**config.mk**
```make
export PLATFORM = ihp-sg13g2
export DESIGN_NAME = sli_frame_sequencer
export DESIGN_NICKNAME = d
export VERILOG_FILES = /design/src/rtl/sli_seq_pkg.sv /design/src/rtl/sync_edge.sv /design/src/rtl/sli_frame_sequencer.sv
export SDC_FILE = /design/constraint.sdc
export NUM_CORES = 1
export LEC_CHECK = 0
export BUFFER_PORTS_ARGS = -buffer_cell sg13g2_buf_2
export CORE_MARGIN = 20
export CORE_UTILIZATION = 55
export CTS_CLUSTER_SIZE = 4
export DETAILED_ROUTE_END_ITERATION = 8
export PLACE_DENSITY_LB_ADDON = 0.2
export SLEW_MARGIN = 5
export SYNTH_ARGS = -nofsm -noshare
export SYNTH_HDL_FRONTEND = slang
export SYNTH_SLANG_ARGS = --single-unit
```
**constraint.sdc**
```tcl
create_clock -name clk -period 1.85 [get_ports clk]
set_clock_uncertainty 0.05 [all_clocks]
set_input_delay 0.2775 -clock clk [delete_from_list [all_inputs] [get_ports clk]]
set_output_delay 0.2775 -clock clk [all_outputs]
set_load 0.02 [all_outputs]
```
**src/rtl/sli_seq_pkg.sv**
```systemverilog
// Shared state encoding and frame-index constants for the SLI frame sequencer.
package sli_seq_pkg;

  typedef enum logic [1:0] {
    WAIT_LUT = 2'd0,
    RUN      = 2'd1,
    PASS     = 2'd2,
    ST_BAD   = 2'd3
  } state_t;

  localparam int NUM_FRA = 8;
  localparam int NUM_FRQ = 4;
  localparam int FRA_W   = $clog2(NUM_FRA);
  localparam int FRQ_W   = $clog2(NUM_FRQ);

endpackage

```
**src/rtl/sync_edge.sv**
```systemverilog
// Optional 2-FF synchronizer followed by a registered rising-edge detector.
// SYNC_EN=0 keeps only the edge-detect stage for inputs already in the clk domain.
module sync_edge #(
  parameter bit SYNC_EN = 1'b1
) (
  input  logic clk,
  input  logic rstn,
  input  logic d,
  output logic rise
);

  logic s_in;
  logic prev_reg;
  logic rise_reg;

  generate
    if (SYNC_EN) begin : g_sync
      logic [1:0] sync_reg;
      always_ff @(posedge clk) begin
        if (!rstn) sync_reg <= '0;
        else       sync_reg <= {sync_reg[0], d};
      end
      assign s_in = sync_reg[1];
    end else begin : g_bypass
      assign s_in = d;
    end
  endgenerate

  always_ff @(posedge clk) begin
    if (!rstn) begin
      prev_reg <= 1'b0;
      rise_reg <= 1'b0;
    end else begin
      prev_reg <= s_in;
      rise_reg <= s_in & ~prev_reg;
    end
  end

  assign rise = rise_reg;

endmodule

```
**src/rtl/sli_frame_sequencer.sv**
```systemverilog
// Structured-light frame sequencer: steps frequency/phase indices per credited vsync
// and fires the camera trigger. Define SLI_REPEAT_EN to hold each pattern REPEAT frames.
module sli_frame_sequencer
  import sli_seq_pkg::*;
#(
  parameter int RDY_CNT_W = 4,
  parameter int TRIG_LEN  = 16,
  parameter int REPEAT    = 2
) (
  input  logic             clk,
  input  logic             rstn,
  input  logic             in_vsync,
  input  logic             rdy,
  input  logic             mode,
  input  logic             ori,
  input  logic             lut_rdy,
  input  logic             tl_change,
  output logic [FRQ_W-1:0] frq,
  output logic [FRA_W-1:0] fra,
  output logic             ori_out,
  output logic             trig,
  output logic             f_frm,
  output logic [1:0]       state,
  output logic             ovf
);

  localparam logic [RDY_CNT_W-1:0] CNT_MAX = '1;

  state_t               state_reg, state_next;
  logic [FRQ_W-1:0]     frq_reg, frq_next;
  logic [FRA_W-1:0]     fra_reg, fra_next;
  logic                 ori_reg, ori_next;
  logic [RDY_CNT_W-1:0] cnt_reg, cnt_next;
  logic                 ovf_reg, ovf_next;
  logic                 pend_reg, pend_next;
  logic [7:0]           trig_cnt_reg, trig_cnt_next;

  logic vs_edge, rdy_edge;
  logic fire, clr_idx, credited, rep_done, advance;

  sync_edge #(.SYNC_EN(1'b1)) u_rdy_sync (
    .clk  (clk),
    .rstn (rstn),
    .d    (rdy),
    .rise (rdy_edge)
  );

  sync_edge #(.SYNC_EN(1'b0)) u_vs_edge (
    .clk  (clk),
    .rstn (rstn),
    .d    (in_vsync),
    .rise (vs_edge)
  );

  // A vsync that would step the pattern: running, no orientation change, credit available.
  assign credited = (state_reg == RUN) && lut_rdy && vs_edge && mode &&
                    (ori == ori_reg) && (cnt_reg != '0);

`ifdef SLI_REPEAT_EN
  logic [1:0] rep_reg;

  assign rep_done = (rep_reg == 2'(REPEAT - 1));

  always_ff @(posedge clk) begin
    if (!rstn || clr_idx) rep_reg <= '0;
    else if (credited)    rep_reg <= rep_done ? 2'd0 : rep_reg + 2'd1;
  end
`else
  // Every legal REPEAT is >= 1, so each credited vsync advances.
  assign rep_done = (REPEAT >= 1);
`endif

  assign advance = credited & rep_done;

  always_comb begin
    state_next = state_reg;
    ori_next   = ori_reg;
    cnt_next   = cnt_reg;
    ovf_next   = ovf_reg;
    pend_next  = pend_reg;
    frq_next   = frq_reg;
    fra_next   = fra_reg;
    fire       = 1'b0;
    clr_idx    = 1'b0;

    case (state_reg)
      WAIT_LUT: begin
        pend_next = 1'b0;
        if (vs_edge && lut_rdy) begin
          if (mode) begin
            state_next = RUN;
            clr_idx    = 1'b1;
            fire       = 1'b1;
          end else begin
            state_next = PASS;
          end
        end
      end
      RUN: begin
        pend_next = 1'b0;
        if (!lut_rdy) begin
          state_next = WAIT_LUT;
        end else if (vs_edge) begin
          if (!mode) begin
            state_next = PASS;
          end else if (ori != ori_reg) begin
            ori_next = ori;
            clr_idx  = 1'b1;
            fire     = 1'b1;
          end else if (advance) begin
            fire = 1'b1;
          end
        end
        // A consumed credit and a new rdy edge in the same cycle cancel out.
        if (rdy_edge && !advance) begin
          if (cnt_reg == CNT_MAX) ovf_next = 1'b1;
          else                    cnt_next = cnt_reg + 1'b1;
        end else if (!rdy_edge && advance) begin
          cnt_next = cnt_reg - 1'b1;
        end
      end
      PASS: begin
        cnt_next = '0;
        if (tl_change) pend_next = 1'b1;
        if (!lut_rdy) begin
          state_next = WAIT_LUT;
        end else if (vs_edge) begin
          if (pend_reg) begin
            fire      = 1'b1;
            pend_next = tl_change;
          end
          if (mode) begin
            state_next = RUN;
            clr_idx    = 1'b1;
          end
        end
      end
      default: state_next = WAIT_LUT;
    endcase

    if (clr_idx) begin
      frq_next = '0;
      fra_next = '0;
    end else if (advance) begin
      if (fra_reg == FRA_W'(NUM_FRA - 1)) begin
        fra_next = '0;
        frq_next = (frq_reg == FRQ_W'(NUM_FRQ - 1)) ? '0 : frq_reg + 1'b1;
      end else begin
        fra_next = fra_reg + 1'b1;
      end
    end
  end

  always_comb begin
    trig_cnt_next = trig_cnt_reg;
    if (fire)                    trig_cnt_next = 8'(TRIG_LEN);
    else if (trig_cnt_reg != '0) trig_cnt_next = trig_cnt_reg - 8'd1;
  end

  always_ff @(posedge clk) begin
    if (!rstn) begin
      state_reg    <= WAIT_LUT;
      frq_reg      <= '0;
      fra_reg      <= '0;
      ori_reg      <= 1'b0;
      cnt_reg      <= '0;
      ovf_reg      <= 1'b0;
      pend_reg     <= 1'b0;
      trig_cnt_reg <= '0;
    end else begin
      state_reg    <= state_next;
      frq_reg      <= frq_next;
      fra_reg      <= fra_next;
      ori_reg      <= ori_next;
      cnt_reg      <= cnt_next;
      ovf_reg      <= ovf_next;
      pend_reg     <= pend_next;
      trig_cnt_reg <= trig_cnt_next;
    end
  end

  assign frq     = frq_reg;
  assign fra     = fra_reg;
  assign ori_out = ori_reg;
  assign trig    = (trig_cnt_reg != '0);
  assign f_frm   = (frq_reg == '0) && (fra_reg == '0);
  assign state   = state_reg;
  assign ovf     = ovf_reg;

endmodule
```
==> results of run 1 <==
power groups by stage:
stage               registers [W]  clock network, W  logic, W
detailed placement       0.000901                 0  0.000156
global route             0.000883          0.000200  0.000174
global placement         0.000898                 0  0.000150
CTS                      0.000882          0.000181  0.000157
floorplan                0.000895                 0  0.000119
finish                   0.000883          0.000173  0.000158
per-stage QoR:
stage                     hold WS (ns)  instances  power, W    util  setup slack [ns]
after floorplan                 0.1644        177  0.001014       -            0.4646
after global placement          0.1687        196  0.001048  0.6727            0.3438
after detailed placement        0.1770        196  0.001057  0.6727            0.3102
after CTS                       0.1602        201  0.001219  0.6831            0.3005
after global routing            0.1440        201  0.001257  0.6831            0.1634
final                           0.1652        201  0.001213  0.6831            0.3108
logic make-up (layout without fill, tap and decap cells):
family / after synthesis / in the layout / share of synthesized area
buffers and inverters: 9 / 33 / 0.02039
xor gates and xnor gates: 10 / 10 / 0.05626
DFF: 28 / 28 / 0.5316
AOI/OAI and AO/OA: 20 / 20 / 0.07454
and+or+nand+nor: 77 / 77 / 0.2785
other: 1 / 28 / 0.002813
muxes: 5 / 5 / 0.03586
Yosys cell counts (all sizes together):
cell,count
or4,1
nand2b,11
nor4,7
or3,3
nor2,16
buf,2
xor2,6
dfrbpq,28
a21o,3
xnor2,4
nand4,3
nor3,5
and2,7
nand3,8
mux2,5
nand2,10
o21ai,9
and4,1
a21oi,8
tiehi,1
nor2b,5
inv,7
layout by cell type, fill, tap and decap left out, types with 2 or more instances in the layout:
master / n
sg13g2_a21o_1: 3
sg13g2_a21oi_1: 8
sg13g2_and2_1: 7
sg13g2_buf_1: 3
sg13g2_buf_2: 23
sg13g2_dfrbpq_1: 28
sg13g2_inv_1: 7
sg13g2_mux2_1: 4
sg13g2_nand2_1: 10
sg13g2_nand2b_1: 9
sg13g2_nand2b_2: 2
sg13g2_nand3_1: 8
sg13g2_nand4_1: 3
sg13g2_nor2_1: 15
sg13g2_nor2b_1: 5
sg13g2_nor3_1: 5
sg13g2_nor4_1: 6
sg13g2_o21ai_1: 9
sg13g2_or3_1: 2
sg13g2_tiehi: 28
sg13g2_xnor2_1: 4
sg13g2_xor2_1: 6
worst paths after layout:
check	endpoint	cells after the start	slack [ns]
worst max-delay path	trig	4	0.31
worst min register to register	u_rdy_sync.rise	1	0.19
worst max register to register	trig_cnt_reg[0]	6	0.36
worst min-delay path	u_rdy_sync.g_sync.sync_reg[0]	2	0.17
layer usage:
| layer | vias to the layer above | share of wire | track usage |
|---|---|---|---|
| Metal5 | - | 0.0028 | 0 |
| Metal4 | 2 | 0.073 | 0 |
| Metal3 | 62 | 0.35 | 0.06422 |
| Metal2 | 484 | 0.57 | 0.1561 |
| Metal1 | 612 | - | - |
layout make-up:
type | instances | area [µm²] | area share
Clock buffer | 5 | 45.36 | 0.01516
Inverter | 7 | 38.10 | 0.01273
Multi-Input combinational cell | 112 | 1149 | 0.3839
Sequential cell | 28 | 1372 | 0.4585
Tie cell | 28 | 203.2 | 0.06792
Timing Repair Buffer | 21 | 185.1 | 0.06186
worst max-delay path, delay by kind of cell (launching register included):
kind	cells	cell delay, ns
and+or+nand+nor	3	0.64
DFF	1	0.23
buffers and inverters	1	0.14
==> flow_summary.ini, run 1 <==
[cts]
insertion_delay_ns = 0.21
ctsResizeCount = 0
post-cts-setup-buffer-count = 0
clk_path_buf_depth = 2
clkSinkCount = 28
cts.hold.buffers_added = 0
tritoncts = built
buffer_cell_driving_the_clock_tree_root = sg13g2_buf_2
clkSlewWorstSetupHoldPaths_ns = 0.07
cts-buffers-inserted = 5
clock_tree.htree_level_count = 2

[worst_setup_path]
kind_of_critical_path = register to output pin
crit_path_max_incr_delay_ns = 0.27
critical_path.slowest_cell = sg13g2_nor4_1
crit_path_end_kind = output pin
crit_fanout = 5
worst_r2r_startpoint = cnt_reg[0]
worst-endpoint-arrival_ns = 1.21
critical_path.cell_chain = or3_1, nor4_1, nand2_1, buf_2
cp_data_required_time_ns = 1.52
crit_path_start_kind = register
worst_setup_path_startpoint = trig_cnt_reg[0]

[detailed_routing]
route.metal3.wl_mm = 1.486
avgViaCountPerCell = 5.771
detail_route.wl_per_cell_um = 20.96
detailedRoute.firstIterationViolations = 103
wirelength_mm = 4.213
drt_drc_violations_left = 0
detail-route-antenna-nets = 0
metal4WireLength_um = 308
num_vias = 1160
route.layer.metal2.wl_mm = 2.406
first_pass_iters = 4

[synth]
synth_top_area_cell = sg13g2_dfrbpq_1
synth.lib_cells_used.distinct = 27
postSynthAreaPerCell_um2 = 17.20
synthTopCellsByArea = sg13g2_dfrbpq_1 (53%), sg13g2_nor2_1 (4.2%), sg13g2_xor2_1 (3.4%)
synth.yosys.seq_area_share = 0.5316
mappedNetlistArea_um2 = 2580
share_of_the_synthesized_area_in_the_top_cell_type = 0.5316
syn_inst = 150
synth_seq_cells = 28
synth-warning-count = 1

[global_routing]
gr-total-overflow = 0
grtUsageTotal = 0.05189
grt_first_pass_wirelength_mm = 6.782
grt_pass1_vias = 1080
grt_start_max_net_pins = 9
antenna_found_initial = 0

[cells_and_area]
synthToLayoutAreaGrowth_pct = 15.96
post_route_cell_area_um2 = 2992
largest_register_ffs = 8
filler_cell_count = 208
finalNetCount = 211
insertedDiodeCount = 0
final_layout_size_suffix_gt1_frac = 0.1443

[floorplan]
core_region_area_um2 = 4380
nWellTaps = 0
pin_count = 19
floorplan.die.width_um = 108.5
start_util = 0.5891
die_h_um = 108.5
die-area_um2 = 11770
num_rows = 17

[worst_hold_path]
hp-class = input pin to register
min-delay-start = rdy

[power_and_ir_drop]
internal_power_w = 0.0009838
p_leak_nw = 101.4
power_density_nw_per_um2 = 405.4
comb_power_share = 0.130
sw_frac_of_total = 0.1888
vdd_drop_max_mv = 2.814
power_frac_clock = 0.142
power.share.sequential = 0.728
power.switching_w = 0.0002290

[timing]
finalSetupViolations = 0
finalSetupTns_ns = 0
fmax_mhz = 649.7
drv_fanout = 0
finalWorstPathRequiredPeriod_ns = 1.539
headroom_to_the_max_slew_limit = 0.8720
finalCritPeriodShare = 0.8320
maxSlewViolCount = 0
rsz0062_at_grt = no
timing_worst_slew_pin_value_ns = 0.3211
final_hold_viol_count = 0

[placement]
place.detailed.hpwl_mm = 3.252
dpl-instance-area_um2 = 2947
gp_routability_congestion = 0.4873
buffer_ports.inserted = 18

[job]
max-cap-violations = 0

[run_status]
status = finished, final reports clean
(Power assumes the default switching activity.)
==> inputs of run 2 (changes only) <==
- ABC_AREA: unset -> 1
- CORE_UTILIZATION: 55 -> 51
- clock period: 1.85 -> 1.4 ns (I/O delays scaled with it)
==> flow_summary.ini, run 2 <==
[run_status]
status = finished, final reports clean

[floorplan]
num_rows = 18
core_region_area_um2 = 4866
start_util = 0.5436
floorplan.die.width_um = 112.0
pin_count = 19
nWellTaps = 0
die_h_um = 112.0
die-area_um2 = 12550

[cells_and_area]
layout_commonest_cell = sg13g2_inv_1
multi_input_area_um2 = 1100
area.sequential_um2 = 1383
insertedDiodeCount = 0
largest_register_ffs = 8
synthToLayoutAreaGrowth_pct = 22.57
finalNetCount = 258
post_route_cell_area_um2 = 3242
most-common-layout-cells = sg13g2_inv_1 (29), sg13g2_tiehi (28), sg13g2_nand2_1 (26)
filler_cell_count = 261
finalCoreUtilization = 0.6663
instances_no_fill = 248
final_layout_size_suffix_gt1_frac = 0.1895

[timing]
maxSlewViolCount = 0
final.setup.worst_slack_ns = 0.04524
finalSetupViolations = 0
headroom_to_the_max_slew_limit = 0.9058
timing_worst_slew_pin_value_ns = 0.2363
drv_fanout = 0
finalWorstPathRequiredPeriod_ns = 1.355
finalCritPeriodShare = 0.9677
final_hold_viol_count = 0
fmax_mhz = 738.1
rsz0062_at_grt = yes

[synth]
syn_inst = 182
synth.lib_cells_used.distinct = 22
postSynthAreaPerCell_um2 = 14.54
synth_seq_cells = 28
share_of_the_synthesized_area_in_the_top_cell_type = 0.5185
synth_common_cells = sg13g2_inv_1 (30), sg13g2_dfrbpq_1 (28), sg13g2_nand2_1 (28)
post-synth-top-count-cell = sg13g2_inv_1
synth_top_area_cell = sg13g2_dfrbpq_1
synth.yosys.seq_area_share = 0.5185
synth-warning-count = 1
post_synth_top_flop = sg13g2_dfrbpq_1
mappedNetlistArea_um2 = 2645
synthTopCellsByArea = sg13g2_dfrbpq_1 (52%), sg13g2_nand2_1 (7.7%), sg13g2_inv_1 (6.2%)

[worst_setup_path]
crit_fanout = 3
crit_path_start_kind = register
crit_path_end_kind = output pin
kind_of_critical_path = register to output pin
worst-endpoint-arrival_ns = 1.09
cp_data_required_time_ns = 1.14

[detailed_routing]
detailedRoute.firstIterationViolations = 92
avgViaCountPerCell = 5.089
num_vias = 1262
metal4WireLength_um = 102
detail_route.wl_per_cell_um = 18.23
detail-route-antenna-nets = 0
first_pass_iters = 4
route.layer.metal2.wl_mm = 2.739
route.metal3.wl_mm = 1.679
drt_drc_violations_left = 0
wirelength_mm = 4.521

[cts]
cts.hold.buffers_added = 0
insertion_delay_ns = 0.20
clkSinkCount = 28
clkSlewWorstSetupHoldPaths_ns = 0.05
tritoncts = built
clock_tree.htree_level_count = 2
buffer_cell_driving_the_clock_tree_root = sg13g2_buf_4
clk_path_buf_depth = 2
cts-buffers-inserted = 5

[power_and_ir_drop]
power.total_w = 0.002601
vdd_drop_max_mv = 4.269
power_density_nw_per_um2 = 802.2
p_leak_nw = 113.7

[global_routing]
antenna_found_initial = 0
gr-total-overflow = 0
grtUsageTotal = 0.04926
grt_start_max_net_pins = 8
grt_pass1_vias = 1226
grt_first_pass_wirelength_mm = 6.904

[placement]
place.detailed.hpwl_mm = 3.451
place_inst = 232
gp_routability_congestion = 0.5030
dpl-instance-area_um2 = 3041
dpl_worst_slack_ns = -0.08666
buffer_ports.inserted = 18

[job]
max-cap-violations = 0

[worst_hold_path]
hp-class = input pin to register
-- run 2: cell types whose count changed after synthesis, sizes merged, moves of 5 or more --
cell | previous run | this run
and2 | 7 | 1
nor3 | 5 | 10
nand2 | 10 | 31
nor4 | 7 | 2
a21oi | 8 | 16
mux2 | 5 | 0
inv | 7 | 32
nor2 | 16 | 27
nor2b | 5 | 0
nand2b | 11 | 6
-- run 2: worst paths after layout --
path	from	end	slack (ns)	depth (start not counted)
setup / recovery	trig_cnt_reg[0]	trig	0.05	9
hold / removal	rdy	u_rdy_sync.g_sync.sync_reg[0]	0.11	3
setup reg to reg	u_vs_edge.rise	cnt_reg[2]	0.07	10
hold reg to reg	u_rdy_sync.prev_reg	u_rdy_sync.rise	0.19	1
-- run 2: per-layer routing --
layer | up-vias | GRT usage | part of all wire
Metal5 | - | 0 | 0
Metal4 | 0 | 0.0003903 | 0.023
Metal3 | 29 | 0.06808 | 0.37
Metal2 | 524 | 0.1382 | 0.61
Metal1 | 709 | - | -
-- run 2: what timing repair did --
action	in CTS	in global routing
setup buffers	1	10
gates resized for setup	5	9
pin swaps	0	8
endpoints found under the setup margin	5	7
-- run 2: cell type report --
type | count | area share
Sequential cell | 28 | 0.4264
Multi-Input combinational cell | 120 | 0.3391
Timing Repair Buffer | 35 | 0.09289
Tie cell | 28 | 0.06267
Inverter | 32 | 0.05652
Clock buffer | 5 | 0.02238
-- run 2: metrics by stage --
step                         TNS, ns  hold slack (ns)
final                              0           0.1146
after global routing         -0.1662           0.1108
after CTS                  -0.002762           0.1093
after detailed placement     -0.2804           0.1839
after global placement    -0.0007216           0.1758
after floorplan                    0           0.1686
-- run 2: critical path: stages (launching register included) --
cell	delay, ns
sg13g2_dfrbpq_2	0.20
sg13g2_nor2_2	0.07
sg13g2_nand2_2	0.06
sg13g2_nor2_2	0.08
sg13g2_inv_2	0.05
sg13g2_nor2_2	0.06
sg13g2_nand2b_1	0.09
sg13g2_nor2_2	0.10
sg13g2_nand2_2	0.09
sg13g2_buf_8	0.10
-- run 2: kinds of logic (layout without fill, tap and decap cells) --
family	Yosys count	count (layout)	synth area share
and+or+nand+nor	85	85	0.2668
buffers and inverters	33	72	0.07133
DFF	28	28	0.5185
AOI/OAI and AO/OA	27	27	0.09667
xor gates and xnor gates	8	8	0.04390
other	1	28	0.002744
-- run 2: power breakdown --
group          internal [W]  switching [W]
logic              0.000395       0.000501
clock network      0.000132       0.000157
registers           0.00133      0.0000896
==> inputs of run 3 (changes only) <==
- CORE_UTILIZATION: 51 -> 53
- CTS_BUF_LIST: unset -> sg13g2_buf_4
==> flow_summary.ini, run 3 (synthesized netlist as in run 2, its figures left out) <==
[floorplan]
floorplan.die.width_um = 110.7
num_rows = 17
core_region_area_um2 = 4503
nWellTaps = 0
start_util = 0.5874
pin_count = 19
die-area_um2 = 12240
die_h_um = 110.7

[placement]
gp_routability_congestion = 0.4948
dpl-instance-area_um2 = 3034
dpl_worst_slack_ns = -0.05268
place.detailed.hpwl_mm = 3.380
buffer_ports.inserted = 18

[global_routing]
antenna_found_initial = 0
grt_first_pass_wirelength_mm = 6.832
grt_pass1_vias = 1219
gr-total-overflow = 0
grtUsageTotal = 0.04946
grt_start_max_net_pins = 8

[cells_and_area]
final_layout_size_suffix_gt1_frac = 0.1833
largest_register_ffs = 8
finalNetCount = 261
finalCoreUtilization = 0.7248
synthToLayoutAreaGrowth_pct = 23.39
post_route_cell_area_um2 = 3264
filler_cell_count = 216
most-common-layout-cells = sg13g2_inv_1 (29), sg13g2_tiehi (28), sg13g2_nand2_1 (25), sg13g2_dfrbpq_1 (25), sg13g2_buf_1 (19)
insertedDiodeCount = 0
layout_commonest_cell = sg13g2_inv_1

[timing]
worst_hold_slack_across_all_endpoints_ns = 0.1145
final.setup.worst_slack_ns = 0.05018
finalCritPeriodShare = 0.9642
finalWorstPathRequiredPeriod_ns = 1.350
maxSlewViolCount = 0
timing_worst_slew_pin_value_ns = 0.2266
finalSetupViolations = 0
fmax_mhz = 740.8
headroom_to_the_max_slew_limit = 0.9096
final_hold_viol_count = 0
drv_fanout = 0
rsz0062_at_grt = yes

[detailed_routing]
detail-route-antenna-nets = 0
drt_drc_violations_left = 0
wirelength_mm = 4.424
num_vias = 1281
detail_route.wl_per_cell_um = 17.63
avgViaCountPerCell = 5.104
detailedRoute.firstIterationViolations = 84
first_pass_iters = 4

[cts]
clkSlewWorstSetupHoldPaths_ns = 0.05
tritoncts = built
clkSinkCount = 28
cts-buffers-inserted = 5
cts.hold.buffers_added = 0
insertion_delay_ns = 0.19
clock_tree.htree_level_count = 2
buffer_cell_driving_the_clock_tree_root = sg13g2_buf_4
clk_path_buf_depth = 2

[power_and_ir_drop]
vdd_drop_max_mv = 7.165
p_leak_nw = 93.29
power_density_nw_per_um2 = 801.3

[worst_setup_path]
kind_of_critical_path = register to output pin
crit_path_end_kind = output pin
worst-endpoint-arrival_ns = 1.09
cp_data_required_time_ns = 1.14
crit_path_start_kind = register
crit_fanout = 4

[job]
max-cap-violations = 0

[worst_hold_path]
hp-class = input pin to register

[run_status]
status = finished, final reports clean
run 3: critical path: stages (launching register included):
cell	delay, ns
sg13g2_dfrbpq_2	0.21
sg13g2_nor2_2	0.06
sg13g2_nand2_2	0.06
sg13g2_nor2_2	0.08
sg13g2_inv_2	0.04
sg13g2_nor2_2	0.07
sg13g2_nand2b_1	0.09
sg13g2_nor2_2	0.09
sg13g2_nand2_2	0.09
sg13g2_buf_8	0.10
run 3: per-layer routing:
layer,part of all wire,wire [µm],vias up,GRT usage
Metal1,-,-,709,-
Metal2,0.56,2487,532,0.1276
Metal3,0.41,1803,36,0.07677
Metal4,0.028,124,4,0
Metal5,0.0018,8,-,0
run 3: timing repair:
| action | 4_1_cts | 5_1_grt |
|---|---|---|
| pin swaps | 0 | 12 |
| endpoints found under the setup margin | 1 | 7 |
| resized for setup | 2 | 11 |
| setup buffers | 1 | 14 |
run 3: final cells by class:
cell class,count,area [µm²],share of cell area
multi-input combinational,120,1103,0.3380
clock buffer,5,72.58,0.02223
sequential,28,1377,0.4219
timing repair buffer,38,324.8,0.09950
inverter,32,183.3,0.05614
tie,28,203.2,0.06226
run 3: final timing paths:
check / startpoint / end / slack [ns] / cells past startpoint
max: trig_cnt_reg[0] / trig / 0.05 / 9
min: rdy / u_rdy_sync.g_sync.sync_reg[0] / 0.11 / 3
max reg2reg: u_vs_edge.rise / cnt_reg[3] / 0.07 / 12
min reg2reg: u_vs_edge.prev_reg / u_vs_edge.rise / 0.18 / 1
run 3: through the flow:
step / total power (W) / cells / setup TNS (ns)
detailed placement: 0.002152 / 231 / -0.06817
global placement: 0.002117 / 231 / 0
global route: 0.002763 / 251 / -0.1390
CTS: 0.002465 / 237 / 0
floorplan: 0.001970 / 209 / 0
finish: 0.002615 / 251 / 0
run 3: report_power, final:
part / internal (W) / switching, W / total, W
clock network: 0.000132 / 0.000157 / 0.000289
registers: 0.00132 / 0.0000870 / 0.00141
logic: 0.000414 / 0.000507 / 0.000921
total: 0.00187 / 0.000750 / 0.00262
